## src/rtl/uart_scoreboard.sv

```systemverilog
// In-order scoreboard for the UART loopback: queues launched TX bytes, compares each
// received byte against the queue head and keeps saturating event counters plus sticky flags.
module uart_scoreboard #(
    parameter int unsigned DATA_W  = 8,
    parameter int unsigned DEPTH   = 16,
    parameter int unsigned CNT_W   = 16,
    parameter int unsigned TIMEOUT = 100000
) (
    input  logic                    i_clk,
    input  logic                    i_aresetn,
    input  logic                    i_clr,
    input  logic                    i_tx_start,
    input  logic [DATA_W-1:0]       i_tx_data,
    input  logic                    i_rx_done,
    input  logic [DATA_W-1:0]       i_rx_data,
    output logic [CNT_W-1:0]        o_match_cnt,
    output logic [CNT_W-1:0]        o_mismatch_cnt,
    output logic [CNT_W-1:0]        o_unexpected_cnt,
    output logic [CNT_W-1:0]        o_missing_cnt,
    output logic [$clog2(DEPTH):0]  o_pending,
    output logic                    o_overflow,
    output logic                    o_error,
    output logic                    o_err_pulse,
    output logic [DATA_W-1:0]       o_last_exp,
    output logic [DATA_W-1:0]       o_last_got
);

    localparam int unsigned PTR_W = $clog2(DEPTH);
    localparam int unsigned OCC_W = PTR_W + 1;
    localparam int unsigned WD_W  = (TIMEOUT > 1) ? $clog2(TIMEOUT) : 1;
    localparam logic [WD_W-1:0]  WD_MAX   = WD_W'((TIMEOUT == 0) ? 0 : TIMEOUT - 1);
    localparam logic [OCC_W-1:0] OCC_FULL = OCC_W'(DEPTH);

    function automatic logic [CNT_W-1:0] sat_inc(input logic [CNT_W-1:0] v);
        return (&v) ? v : v + CNT_W'(1);
    endfunction

    logic [DATA_W-1:0] r_mem [DEPTH];
    logic [PTR_W-1:0]  r_rd_ptr, r_wr_ptr;
    logic [OCC_W-1:0]  r_count;
    logic [WD_W-1:0]   r_wd;
    logic [CNT_W-1:0]  r_match, r_mismatch, r_unexp, r_missing;
    logic              r_overflow, r_error, r_err_pulse;
    logic [DATA_W-1:0] r_last_exp, r_last_got;

    logic [PTR_W-1:0]  w_rd_ptr_nxt, w_wr_ptr_nxt;
    logic [OCC_W-1:0]  w_count_nxt;
    logic [WD_W-1:0]   w_wd_nxt;
    logic [CNT_W-1:0]  w_match_nxt, w_mismatch_nxt, w_unexp_nxt, w_missing_nxt;
    logic              w_overflow_nxt, w_error_nxt, w_err_pulse_nxt;
    logic [DATA_W-1:0] w_last_exp_nxt, w_last_got_nxt;

    logic              w_empty, w_full, w_pop, w_unexp, w_expire, w_remove;
    logic              w_push, w_drop, w_match, w_mismatch;
    logic [DATA_W-1:0] w_head;

    assign w_empty    = (r_count == '0);
    assign w_full     = (r_count == OCC_FULL);
    assign w_head     = r_mem[r_rd_ptr];
    assign w_pop      = i_rx_done && !w_empty;
    assign w_unexp    = i_rx_done && w_empty;
    // An RX strobe in the expiry cycle takes precedence over the timeout.
    assign w_expire   = (TIMEOUT != 0) && !w_empty && !i_rx_done && (r_wd == WD_MAX);
    assign w_remove   = w_pop || w_expire;
    assign w_push     = i_tx_start && (!w_full || w_remove);
    assign w_drop     = i_tx_start && w_full && !w_remove;
    assign w_match    = w_pop && (i_rx_data == w_head);
    assign w_mismatch = w_pop && (i_rx_data != w_head);

    always_comb begin
        w_rd_ptr_nxt    = r_rd_ptr;
        w_wr_ptr_nxt    = r_wr_ptr;
        w_count_nxt     = r_count;
        w_wd_nxt        = r_wd;
        w_match_nxt     = r_match;
        w_mismatch_nxt  = r_mismatch;
        w_unexp_nxt     = r_unexp;
        w_missing_nxt   = r_missing;
        w_overflow_nxt  = r_overflow;
        w_error_nxt     = r_error;
        w_err_pulse_nxt = 1'b0;
        w_last_exp_nxt  = r_last_exp;
        w_last_got_nxt  = r_last_got;

        if (i_clr) begin
            w_rd_ptr_nxt   = '0;
            w_wr_ptr_nxt   = '0;
            w_count_nxt    = '0;
            w_wd_nxt       = '0;
            w_match_nxt    = '0;
            w_mismatch_nxt = '0;
            w_unexp_nxt    = '0;
            w_missing_nxt  = '0;
            w_overflow_nxt = 1'b0;
            w_error_nxt    = 1'b0;
            w_last_exp_nxt = '0;
            w_last_got_nxt = '0;
        end else begin
            if (w_push) begin
                w_wr_ptr_nxt = r_wr_ptr + PTR_W'(1);
            end
            if (w_remove) begin
                w_rd_ptr_nxt = r_rd_ptr + PTR_W'(1);
            end
            case ({w_push, w_remove})
                2'b10:   w_count_nxt = r_count + OCC_W'(1);
                2'b01:   w_count_nxt = r_count - OCC_W'(1);
                default: w_count_nxt = r_count;
            endcase

            if (TIMEOUT == 0 || w_empty || w_remove) begin
                w_wd_nxt = '0;
            end else begin
                w_wd_nxt = r_wd + WD_W'(1);
            end

            if (w_match) begin
                w_match_nxt = sat_inc(r_match);
            end
            if (w_mismatch) begin
                w_mismatch_nxt = sat_inc(r_mismatch);
                w_last_exp_nxt = w_head;
                w_last_got_nxt = i_rx_data;
            end
            if (w_unexp) begin
                w_unexp_nxt = sat_inc(r_unexp);
            end
            if (w_expire) begin
                w_missing_nxt = sat_inc(r_missing);
            end
            if (w_drop) begin
                w_overflow_nxt = 1'b1;
            end

            w_err_pulse_nxt = w_mismatch || w_unexp || w_expire;
            if (w_err_pulse_nxt || w_drop) begin
                w_error_nxt = 1'b1;
            end
        end
    end

    // Storage carries no reset; occupancy alone defines which entries are live.
    always_ff @(posedge i_clk) begin
        if (w_push && !i_clr) begin
            r_mem[r_wr_ptr] <= i_tx_data;
        end
    end

    always_ff @(posedge i_clk or negedge i_aresetn) begin
        if (!i_aresetn) begin
            r_rd_ptr    <= '0;
            r_wr_ptr    <= '0;
            r_count     <= '0;
            r_wd        <= '0;
            r_match     <= '0;
            r_mismatch  <= '0;
            r_unexp     <= '0;
            r_missing   <= '0;
            r_overflow  <= 1'b0;
            r_error     <= 1'b0;
            r_err_pulse <= 1'b0;
            r_last_exp  <= '0;
            r_last_got  <= '0;
        end else begin
            r_rd_ptr    <= w_rd_ptr_nxt;
            r_wr_ptr    <= w_wr_ptr_nxt;
            r_count     <= w_count_nxt;
            r_wd        <= w_wd_nxt;
            r_match     <= w_match_nxt;
            r_mismatch  <= w_mismatch_nxt;
            r_unexp     <= w_unexp_nxt;
            r_missing   <= w_missing_nxt;
            r_overflow  <= w_overflow_nxt;
            r_error     <= w_error_nxt;
            r_err_pulse <= w_err_pulse_nxt;
            r_last_exp  <= w_last_exp_nxt;
            r_last_got  <= w_last_got_nxt;
        end
    end

    assign o_match_cnt      = r_match;
    assign o_mismatch_cnt   = r_mismatch;
    assign o_unexpected_cnt = r_unexp;
    assign o_missing_cnt    = r_missing;
    assign o_pending        = r_count;
    assign o_overflow       = r_overflow;
    assign o_error          = r_error;
    assign o_err_pulse      = r_err_pulse;
    assign o_last_exp       = r_last_exp;
    assign o_last_got       = r_last_got;

endmodule

```

## config.mk

```make
export PLATFORM = asap7
export DESIGN_NAME = uart_scoreboard
export DESIGN_NICKNAME = d
export VERILOG_FILES = /design/src/rtl/uart_scoreboard.sv
export SDC_FILE = /design/constraint.sdc
export NUM_CORES = 1
export LEC_CHECK = 0
export BUFFER_PORTS_ARGS = -buffer_cell BUFx2_ASAP7_75t_R
export CELL_PAD_IN_SITES_DETAIL_PLACEMENT = 0
export CELL_PAD_IN_SITES_GLOBAL_PLACEMENT = 2
export CORE_MARGIN = 1
export CORE_UTILIZATION = 40
export CORNER = WC
export DETAILED_ROUTE_END_ITERATION = 6
export PLACE_DENSITY_LB_ADDON = 0.3
export RECOVER_POWER = 50
export SLEW_MARGIN = 15
export SYNTH_ARGS = -nofsm -noshare
export SYNTH_HDL_FRONTEND = slang
export SYNTH_SLANG_ARGS = --single-unit
```

## constraint.sdc

```tcl
# times in ps, capacitances in fF
create_clock -name i_clk -period 898 [get_ports i_clk]
set_input_delay 179.6 -clock i_clk [delete_from_list [all_inputs] [get_ports i_clk]]
set_output_delay 179.6 -clock i_clk [all_outputs]
set_load 0.5 [all_outputs]
```

==> results of run 1 <==
## per-layer routing
metal | track usage (%) | vias up | wire, um
M1 | - | 4923 | -
M6 | 0 | 0 | 0
M2 | 22.5 | 7378 | 1810
M3 | 16.4 | 543 | 1880
M7 | 0 | - | 0
M5 | 1.22 | 0 | 71
M4 | 1.56 | 68 | 281
## cells by family after synthesis
family	synth area share, %
AOI/OAI and AO/OA	17.6
xor gates and xnor gates	1.55
DFF	43.1
buffers and inverters	7.50
adders and majority gates	0.220
other	0.0235
and+or+nand+nor	29.9
## sequential cells by signal (all words and copies together) (netlist names), 4 cells and up
name              flops
r_wr_ptr              4
r_mem               128
r_wd                 17
o_mismatch_cnt       16
o_last_exp            8
r_rd_ptr              4
o_last_got            8
o_match_cnt          16
o_unexpected_cnt     16
o_missing_cnt        16
o_pending             5
## power groups by stage
stage                     clock (mW)  combinational (mW)  sequential [mW]
after floorplan                    0               0.178            0.272
after global placement             0               0.208            0.277
after detailed placement           0               0.209            0.276
after CTS                      0.209               0.210            0.271
after global routing           0.216               0.220            0.273
final                          0.205               0.208            0.271
## critical path, cell delays in order, from the launching register on
cell	delay, ps
DFFASRHQNx1	104
BUFx3	94
OA211x2	113
OA211x2	55
AOI21x1	20
AND5x1	60
AND5x1	81
AO21x2	112
BUFx3	76
OR3x1	35
AND3x1	36
## worst max path at each step
stage / startpoint / to
finish: r_rd_ptr[0]$_DFFE_PN0P_ / o_last_exp[0]$_DFFE_PN0P_
global route: r_rd_ptr[0]$_DFFE_PN0P_ / o_last_exp[0]$_DFFE_PN0P_
CTS: r_rd_ptr[0]$_DFFE_PN0P_ / o_last_exp[0]$_DFFE_PN0P_
detailed placement: r_rd_ptr[0]$_DFFE_PN0P_ / o_last_exp[0]$_DFFE_PN0P_
global placement: r_rd_ptr[0]$_DFFE_PN0P_ / o_last_exp[7]$_DFFE_PN0P_
floorplan: r_wd[1]$_DFF_PN0_ / o_pending[3]$_DFFE_PN0P_
## cells in the mapped netlist, drive strengths merged
| cell type | n | share of area (%) |
|---|---|---|
| AND2 | 59 | 2.8 |
| OR5 | 14 | 0.88 |
| TIEHI | 1 | 0.024 |
| NAND2 | 186 | 8.8 |
| AO21 | 94 | 4.4 |
| AND5 | 8 | 0.69 |
| NAND3 | 6 | 0.52 |
| OR3 | 69 | 3.2 |
| OA21 | 113 | 6.2 |
| DFFASRHQN | 113 | 23 |
| INV | 133 | 3.2 |
| OAI21 | 27 | 1.7 |
| OR2 | 43 | 2.0 |
| AO22 | 8 | 0.57 |
| AOI22 | 6 | 0.47 |
| DFFHQN | 128 | 20 |
| AND4 | 23 | 1.3 |
| OR4 | 39 | 2.1 |
| OA211 | 36 | 2.3 |
| AOI211 | 6 | 0.57 |
| AND3 | 79 | 3.7 |
| NOR2 | 65 | 3.1 |
| NOR3 | 9 | 0.85 |
| AO211 | 2 | 0.25 |
| XNOR2 | 16 | 1.4 |
| BUF | 97 | 4.3 |
| AOI21 | 14 | 0.88 |
| FA | 2 | 0.22 |
| XOR2 | 2 | 0.17 |
| AO33 | 3 | 0.24 |
| AO32 | 1 | 0.063 |
## area by class of cell
cell class / instances / area share (%)
Multi-Input combinational cell: 930 / 45.0
Sequential cell: 241 / 39.4
Timing Repair Buffer: 129 / 4.68
Clock buffer: 27 / 3.05
Inverter: 133 / 2.89
Tie cell: 113 / 2.43
Tap cell: 158 / 2.26
Clock inverter: 2 / 0.272
## per-stage QoR
step                      power, mW  cells  worst slack, ps
after detailed placement      0.485   1702             67.6
after global placement        0.485   1702             72.2
after CTS                     0.689   1731             62.3
after floorplan               0.450   1514              206
final                         0.684   1733             46.6
after global routing          0.710   1733             23.6
==> impl_metrics.py, run 1 <==
metrics = {
    "final_layout": {
        "final_util_pct": 44.4,
        "multi_input_area_um2": 91.7,
        "syn_to_final_growth_pct": 9.57,
        "num-nets-final": 1588,
        "seq_area_um2": 80.2,
        "mostFrequentLayoutCells": "NAND2x1, INVx1, DFFHQNx1",
        "antenna_cells": 0,
        "layout_commonest_cell": "NAND2x1",
        "fillerInstances": 2355,
        "design_area_um2": 204,
        "final_layout_size_suffix_gt1_share_pct": 27.9,
    },
    "setup_path": {
        "cp_data_arrival_time_ps": 941,
        "r2r_slack_ps": 47,
        "reg2reg_to": "o_last_exp[0]$_DFFE_PN0P_",
        "worstReg2RegStart": "r_rd_ptr[0]$_DFFE_PN0P_",
        "reg2regPathDepth": 10,
        "critPathRequiredTime_ps": 988,
        "worstSetupPathType": "flip-flop to flip-flop",
        "worstSetupStartpointType": "flip-flop",
        "cp-end-kind": "flip-flop",
        "path_max_fanout": 54,
    },
    "power": {
        "powerDensity_mw_per_mm2": 3360,
        "swShare_pct": 32.4,
        "peakVddDrop_mv": 1.45,
        "p_switching_uw": 222,
        "comb_power_share_pct": 30.5,
        "power_leakage_nw": 2320,
        "clkPwrFrac_pct": 30.0,
        "internal_power_uw": 460,
        "p_seq_share_pct": 39.5,
    },
    "flow_run": {
        "drv_cap": 0,
    },
    "clock_tree": {
        "root_buffer": "BUFx8",
        "cts_setup_buffers": 0,
        "cts_made_buffers": 17,
        "htreeDepth": 1,
        "ctsResizeCount": 0,
        "clkTransAtPathRegs_ps": 22,
        "insertion_delay_ps": 125,
        "cts_tree": "built",
        "clk_path_buf_depth": 3,
        "postCtsHoldBufs": 0,
        "cts.sinks": 241,
    },
    "timing": {
        "fin_crit_ps": 851,
        "worst-slew-pin-transition_ps": 267,
        "fin_hold_ws_ps": 47.7,
        "post-route-period-util_pct": 94.8,
        "final-hold-violation-count": 0,
        "slew_headroom_pct": 16.6,
        "finalMaxSlewViolations": 0,
        "finalSetupTns_ps": 0,
        "grt_setup_unrepaired": "false",
        "setup_violations": 0,
        "fmax_ghz": 1.17,
        "finClkSkew_ps": 12.8,
    },
    "route": {
        "vias_per_cell": 7.45,
        "wirelength_um": 4050,
        "drc": 0,
        "drt_iter0_drc": 264,
        "firstDrtPassIters": 4,
        "postRouteAntennaNets": 0,
        "route.vias.total": 12900,
        "post_drt_wl_per_cell_um": 2.34,
    },
    "floorplanning": {
        "start_util_pct": 40.5,
        "die_h_um": 23.6,
        "rows": 79,
        "core_um2": 458,
        "io_pins": 109,
        "die-area_um2": 555,
        "die_w_um": 23.6,
    },
    "synthesis": {
        "yosysSeqAreaShare_pct": 43.1,
        "synth_seq_cells": 241,
        "synth_cell_type_count": 39,
        "synth_area_um2": 186,
        "syn_area_per_cell_um2": 0.133,
        "ys_warn_count": 1,
        "synth_cells": 1402,
    },
    "global_routing": {
        "grt_pass1_wl_um": 6180,
        "grt_usage_pct": 8.52,
        "grt_max_degree": 75,
        "grt-ovfl-total": 0,
        "grt_pass1_vias": 11200,
    },
    "place": {
        "port_buffers": 108,
        "dp_hpwl_um": 2850,
        "gp_congestion": 0.553,
        "placed_cell_area_um2": 197,
    },
    "hold_path": {
        "hold_path.class": "input pin to asynchronous set/reset pin",
    },
    "status": {
        "status": "complete, no violations",
    },
}
No activity file was read; power rests on OpenSTA's default activity.
==> run 2, diff against run 1 <==
--- a/config.mk
+++ b/config.mk
@@ -5,7 +5,7 @@
 export SDC_FILE = /design/constraint.sdc
 export NUM_CORES = 1
 export LEC_CHECK = 0
-export BUFFER_PORTS_ARGS = -buffer_cell BUFx2_ASAP7_75t_R
+export BUFFER_PORTS_ARGS = -buffer_cell BUFx4_ASAP7_75t_R
 export CELL_PAD_IN_SITES_DETAIL_PLACEMENT = 0
 export CELL_PAD_IN_SITES_GLOBAL_PLACEMENT = 2
 export CORE_MARGIN = 1
==> run 2 against run 1 <==
The run now ends with slew limit unresolved. Core utilization grew 0.60 points. Combinational power grew 3%. Design area grew 1.3%. Setup slack gained 38 ps. Via count shrank 0.47%. Clock skew shrank 1.0 ps. Die area is the same. Hold slack gained 40 ps. Sequential power is essentially flat. Cell count shrank 0.12%.
==> impl_metrics.py, run 2 (synthesis results as in run 1) <==
metrics = {
    "final_layout": {
        "syn_to_final_growth_pct": 11.0,
        "mostFrequentLayoutCells": "NAND2x1, INVx1, DFFHQNx1",
        "num-nets-final": 1586,
        "reg.largest.list": "r_mem x128, r_wd x17",
        "instances_no_fill": 1731,
        "antenna_cells": 0,
        "regMostFlops": "r_mem",
        "final_layout_size_suffix_gt1_share_pct": 27.8,
        "layout_commonest_cell": "NAND2x1",
        "largest_reg_flops": 128,
        "final_util_pct": 45.0,
    },
    "setup_path": {
        "cp_data_arrival_time_ps": 897,
        "critPathRequiredTime_ps": 982,
        "worstReg2RegStart": "r_rd_ptr[0]$_DFFE_PN0P_",
        "worstSetupPathType": "flip-flop to flip-flop",
        "worstSetupStartpointType": "flip-flop",
        "reg2reg_to": "o_last_got[7]$_DFFE_PN0P_",
        "path_max_fanout": 54,
        "cp-end-kind": "flip-flop",
        "r2r_slack_ps": 84,
        "reg2regPathDepth": 11,
    },
    "route": {
        "firstDrtPassIters": 4,
        "drc": 0,
        "postRouteAntennaNets": 0,
        "route.vias.total": 12900,
        "vias_per_cell": 7.42,
        "post_drt_wl_per_cell_um": 2.32,
        "drt_iter0_drc": 230,
        "wirelength_um": 4020,
    },
    "status": {
        "status": "complete, but fails checks",
        "violations": "slew limit",
    },
    "place": {
        "dp_hpwl_um": 2870,
        "dp_cells": 1701,
        "port_buffers": 108,
        "gp_congestion": 0.556,
    },
    "power": {
        "p_switching_uw": 216,
        "power_leakage_nw": 2490,
        "powerDensity_mw_per_mm2": 3310,
        "finalPower_uw": 683,
        "peakVddDrop_mv": 1.63,
        "clkPwrFrac_pct": 29.1,
        "comb_power_share_pct": 31.3,
        "internal_power_uw": 464,
        "swShare_pct": 31.7,
        "p_seq_share_pct": 39.6,
    },
    "timing": {
        "setup_violations": 0,
        "grt_setup_unrepaired": "false",
        "finClkSkew_ps": 11.8,
        "slew_headroom_pct": -31.8,
        "finalSetupTns_ps": 0,
        "finalMaxSlewViolations": 116,
        "post-route-period-util_pct": 90.6,
        "worst-slew-pin-transition_ps": 422,
        "fmax_ghz": 1.23,
        "final-hold-violation-count": 0,
        "fin_crit_ps": 814,
    },
    "clock_tree": {
        "cts_tree": "built",
        "root_buffer": "BUFx8",
        "ctsResizeCount": 0,
        "clk_path_buf_depth": 3,
        "insertion_delay_ps": 122,
        "postCtsHoldBufs": 0,
        "htreeDepth": 1,
        "cts_setup_buffers": 0,
        "clkTransAtPathRegs_ps": 22,
        "cts.sinks": 241,
        "cts_made_buffers": 16,
    },
    "global_routing": {
        "grt_max_degree": 59,
        "grt_pass1_vias": 11400,
        "grt_pass1_wl_um": 6240,
        "grt_usage_pct": 8.58,
        "grt-ovfl-total": 0,
    },
    "floorplanning": {
        "die-area_um2": 555,
        "io_pins": 109,
        "core_um2": 458,
        "start_util_pct": 40.5,
        "die_h_um": 23.6,
        "die_w_um": 23.6,
        "rows": 79,
    },
    "hold_path": {
        "whs_path_depth": 1,
        "hold_path.class": "flip-flop to flip-flop",
        "worstHoldStart": "o_pending[1]$_DFFE_PN0P_",
        "min_to": "o_pending[1]$_DFFE_PN0P_",
    },
    "flow_run": {
        "drv_cap": 0,
    },
}
## run 2: stage by stage
stage	worst slack, ps	hold WS (ps)	area [um2]
after floorplan	206	83.2	191
after global placement	121	87.5	200
after detailed placement	112	87.0	200
after CTS	104	83.8	206
after global routing	59.0	91.7	206
final	84.2	87.6	206
## run 2: area by class of cell
| class | instances | area [um2] |
|---|---|---|
| clock buffer | 23 | 5.96 |
| clock inverter | 5 | 0.350 |
| fill | 2369 | 252 |
| inverter | 133 | 5.89 |
| multi-input combinational | 930 | 91.7 |
| sequential | 241 | 80.2 |
| tap | 158 | 4.61 |
| tie | 113 | 4.94 |
| timing repair buffer | 128 | 12.7 |
## run 2: power groups by stage
stage	combinational, mW	sequential [mW]	clock, mW
after floorplan	0.178	0.272	0
after global placement	0.214	0.276	0
after detailed placement	0.215	0.276	0
after CTS	0.215	0.271	0.202
after global routing	0.226	0.272	0.209
final	0.214	0.270	0.199
## run 2: worst max path at each step
stage	from	end	cells past startpoint
2_1_floorplan	r_wd[1]$_DFF_PN0_	o_pending[3]$_DFFE_PN0P_	11
3_3_place_gp	r_rd_ptr[1]$_DFFE_PN0P_	o_last_got[5]$_DFFE_PN0P_	11
3_5_place_dp	r_rd_ptr[1]$_DFFE_PN0P_	o_last_exp[0]$_DFFE_PN0P_	11
4_1_cts	r_rd_ptr[1]$_DFFE_PN0P_	o_last_got[5]$_DFFE_PN0P_	11
5_1_grt	r_rd_ptr[0]$_DFFE_PN0P_	o_last_exp[5]$_DFFE_PN0P_	10
6_report	r_rd_ptr[0]$_DFFE_PN0P_	o_last_got[7]$_DFFE_PN0P_	11
## run 2: worst max-delay path, cell delays in order, from the launching register on
cell	delay, ps
DFFASRHQNx1	105
BUFx5	75
OR2x2	62
OA211x2	58
AOI21x1	38
AND4x1	54
OR4x1	27
AND5x1	78
AO21x2	97
BUFx2	69
AND3x1	41
OR2x2	29
## run 2: per-layer routing
layer  share of wire (%)  vias to the layer above  wire length, um  track usage (%)
M1                     -                     4919                -                -
M2                    45                     7303             1820             22.7
M3                    46                      560             1850             16.5
M4                   6.8                       69              274             1.39
M5                   1.9                        0               78             1.41
M6                     0                        0                0                0
M7                     0                        -                0                0
==> run 3, diff against run 2 <==
--- a/config.mk
+++ b/config.mk
@@ -5,6 +5,7 @@
 export SDC_FILE = /design/constraint.sdc
 export NUM_CORES = 1
 export LEC_CHECK = 0
+export ABC_AREA = 1
 export BUFFER_PORTS_ARGS = -buffer_cell BUFx4_ASAP7_75t_R
 export CELL_PAD_IN_SITES_DETAIL_PLACEMENT = 0
 export CELL_PAD_IN_SITES_GLOBAL_PLACEMENT = 2
==> run 3 against run 2 <==
The run still ends with slew limit unresolved. Non-clock buffer count is 24 higher. Flip-flop and latch count is the same. First-iteration DRC count shrank 27%. Count of clock-buffer cells in the layout up 2. Global-route usage increased by 0.59 points. Synthesized cell count grew 32%. Total power increased by 9.8%. Clock power grew 10%. Sequential share of layout area is 7.7 points lower. Synthesized area rose by 26%. Fmax grew 2.6%. Largest power group unchanged.
==> impl_metrics.py, run 3 <==
metrics = {
    "synthesis": {
        "synth-async-reset-ratio_pct": 46.9,
        "ys.flop_type": "DFFHQNx1",
        "synthTopCellsByCount": "NAND2x1, INVx1, OAI21x1, NOR2x1, NAND3x1",
        "yosysSeqAreaShare_pct": 34.2,
        "ys_warn_count": 1,
        "synth_seq_cells": 241,
        "yosysMostFrequentCell": "NAND2x1",
        "syn_area_per_cell_um2": 0.127,
        "synth_area_um2": 235,
        "ys_top_cells_by_area": "DFFASRHQNx1, DFFHQNx1, OAI21x1",
        "netlist.area_leader.share_pct": 18.3,
        "synth_cells": 1854,
        "synth_area_leader_cell": "DFFASRHQNx1",
        "synth_cell_type_count": 36,
    },
    "setup_path": {
        "worstSetupStartpointType": "flip-flop",
        "path_max_fanout": 10,
        "crit_slowest_cell": "DFFASRHQNx1",
        "cp_data_arrival_time_ps": 884,
        "worstSetupPathType": "flip-flop to flip-flop",
        "cp-end-kind": "flip-flop",
        "max_stage_delay_ps": 113,
        "timing.critical_path.mode_cell": "INVx1",
        "critPathRequiredTime_ps": 989,
        "path_cells": "AND4x1 -> AND2x2 -> NOR2x2 -> INVx1 -> NAND2x1 -> NAND2x1 -> INVx1 -> FAx1 -> INVx1 -> AND3x1 -> INVx1 -> AOI21x1 -> INVx1 -> NAND3x1 -> NAND2x1 -> OAI21x1",
    },
    "clock_tree": {
        "clkTransAtPathRegs_ps": 22,
        "cts.sinks": 241,
        "cts_tree": "built",
        "cts_made_buffers": 17,
        "ctsResizeCount": 0,
        "postCtsHoldBufs": 0,
        "clk_path_buf_depth": 3,
        "insertion_delay_ps": 122,
        "root_buffer": "BUFx8",
        "cts_setup_buffers": 0,
        "htreeDepth": 1,
    },
    "route": {
        "wirelength_um": 5170,
        "vias_per_cell": 7.05,
        "drt_iter0_drc": 169,
        "post_drt_wl_per_cell_um": 2.33,
        "firstDrtPassIters": 4,
        "postRouteAntennaNets": 0,
        "route.vias.total": 15600,
        "drc": 0,
    },
    "final_layout": {
        "antenna_cells": 0,
        "regMostFlops": "r_mem",
        "layout_commonest_cell": "NAND2x1",
        "design_area_um2": 258,
        "final_layout_size_suffix_gt1_share_pct": 13.3,
        "mostFrequentLayoutCells": "NAND2x1, INVx1, OAI21x1",
        "reg.largest.list": "r_mem x128, r_wd x17",
        "largest_reg_flops": 128,
        "num-nets-final": 2052,
        "syn_to_final_growth_pct": 9.76,
    },
    "timing": {
        "setup_violations": 0,
        "worst-slew-pin-transition_ps": 473,
        "finalMaxSlewViolations": 116,
        "post-route-period-util_pct": 88.3,
        "finClkSkew_ps": 11.4,
        "fmax_ghz": 1.26,
        "fin_crit_ps": 793,
        "finalSetupTns_ps": 0,
        "final-hold-violation-count": 0,
        "grt_setup_unrepaired": "false",
        "slew_headroom_pct": -47.9,
    },
    "global_routing": {
        "grt_usage_pct": 9.17,
        "grt_pass1_wl_um": 7990,
        "grt_pass1_vias": 14200,
        "grt-ovfl-total": 0,
        "grt_max_degree": 65,
    },
    "floorplanning": {
        "die-area_um2": 687,
        "rows": 89,
        "core_um2": 581,
        "io_pins": 109,
        "die_h_um": 26.2,
        "start_util_pct": 40.4,
        "die_w_um": 26.2,
    },
    "place": {
        "gp_congestion": 0.552,
        "dp_hpwl_um": 3590,
        "placed_cell_area_um2": 250,
        "port_buffers": 108,
    },
    "power": {
        "powerDensity_mw_per_mm2": 2910,
        "power_leakage_nw": 2920,
        "peakVddDrop_mv": 1.14,
    },
    "status": {
        "status": "complete, but fails checks",
        "violations": "slew limit",
    },
    "hold_path": {
        "hold_path.class": "flip-flop to flip-flop",
    },
    "flow_run": {
        "drv_cap": 0,
    },
}
[run 3: cells by family (layout without fill, tap and decap cells)]
kind of cell | count (synthesis) | after routing | share of synthesized area (%)
AO/OA/AOI/OAI | 434 | 434 | 21.5
buffers and inverters | 410 | 483 | 9.80
AND/OR/NAND/NOR | 748 | 748 | 33.1
adder cells (fa/ha/maj) | 2 | 2 | 0.174
flip-flops | 241 | 241 | 34.2
other | 1 | 113 | 0.0186
XOR/XNOR | 18 | 18 | 1.23
[run 3: power by group]
part / switching (mW) / internal [mW]
clock: 0.0942 / 0.125
combinational: 0.171 / 0.0908
sequential: 0.0200 / 0.246
[run 3: worst paths after layout]
path                                     startpoint                           end  slack (ps)  cells after the start
setup / recovery           o_pending[3]$_DFFE_PN0P_      o_pending[4]$_DFFE_PN0P_         105                     16
hold / removal               r_mem[14][5]$_DFFE_PP_        r_mem[14][5]$_DFFE_PP_          76                      1
setup reg to reg           o_pending[3]$_DFFE_PN0P_      o_pending[4]$_DFFE_PN0P_         105                     16
hold reg to reg              r_mem[14][5]$_DFFE_PP_        r_mem[14][5]$_DFFE_PP_          76                      1
max in group asynchronous                 i_aresetn     o_last_exp[6]$_DFFE_PN0P_         374                      2
min in group asynchronous                 i_aresetn  o_missing_cnt[5]$_DFFE_PN0P_         157                      1
[run 3: metal layers]
layer	vias up	wire, um	GRT usage (%)
M2	8903	2320	23.8
M3	542	2470	18.2
M1	6092	-	-
M6	0	0	0
M4	82	267	1.11
M5	0	105	1.52
M7	-	0	0
[run 3: worst max-delay path, delay by kind of cell, from the launching register on]
| family | cells | cell delay [ps] |
|---|---|---|
| compound gates | 2 | 43 |
| fa+ha+maj | 1 | 43 |
| buf+inv | 5 | 183 |
| flops | 1 | 113 |
| simple gates | 8 | 378 |
[run 3: stage by stage]
step,hold slack [ps],cells,setup WS (ps),power (mW),utilization [%]
final,76.3,2217,105,0.750,44.3
after global placement,75.8,2184,89.3,0.538,43.0
after detailed placement,76.9,2186,85.9,0.540,43.0
after global routing,79.4,2217,69.1,0.779,44.3
after CTS,77.1,2215,107,0.757,44.3
after floorplan,73.9,1966,150,0.491,-
[run 3: area by class of cell]
cell class | instances | area [um2]
Timing Repair Buffer | 152 | 15.4
Tap cell | 178 | 5.19
Inverter | 302 | 13.5
Multi-Input combinational cell | 1202 | 131
Tie cell | 113 | 4.94
Sequential cell | 241 | 80.2
Fill cell | 3019 | 324
Clock buffer | 25 | 6.74
Clock inverter | 4 | 0.306
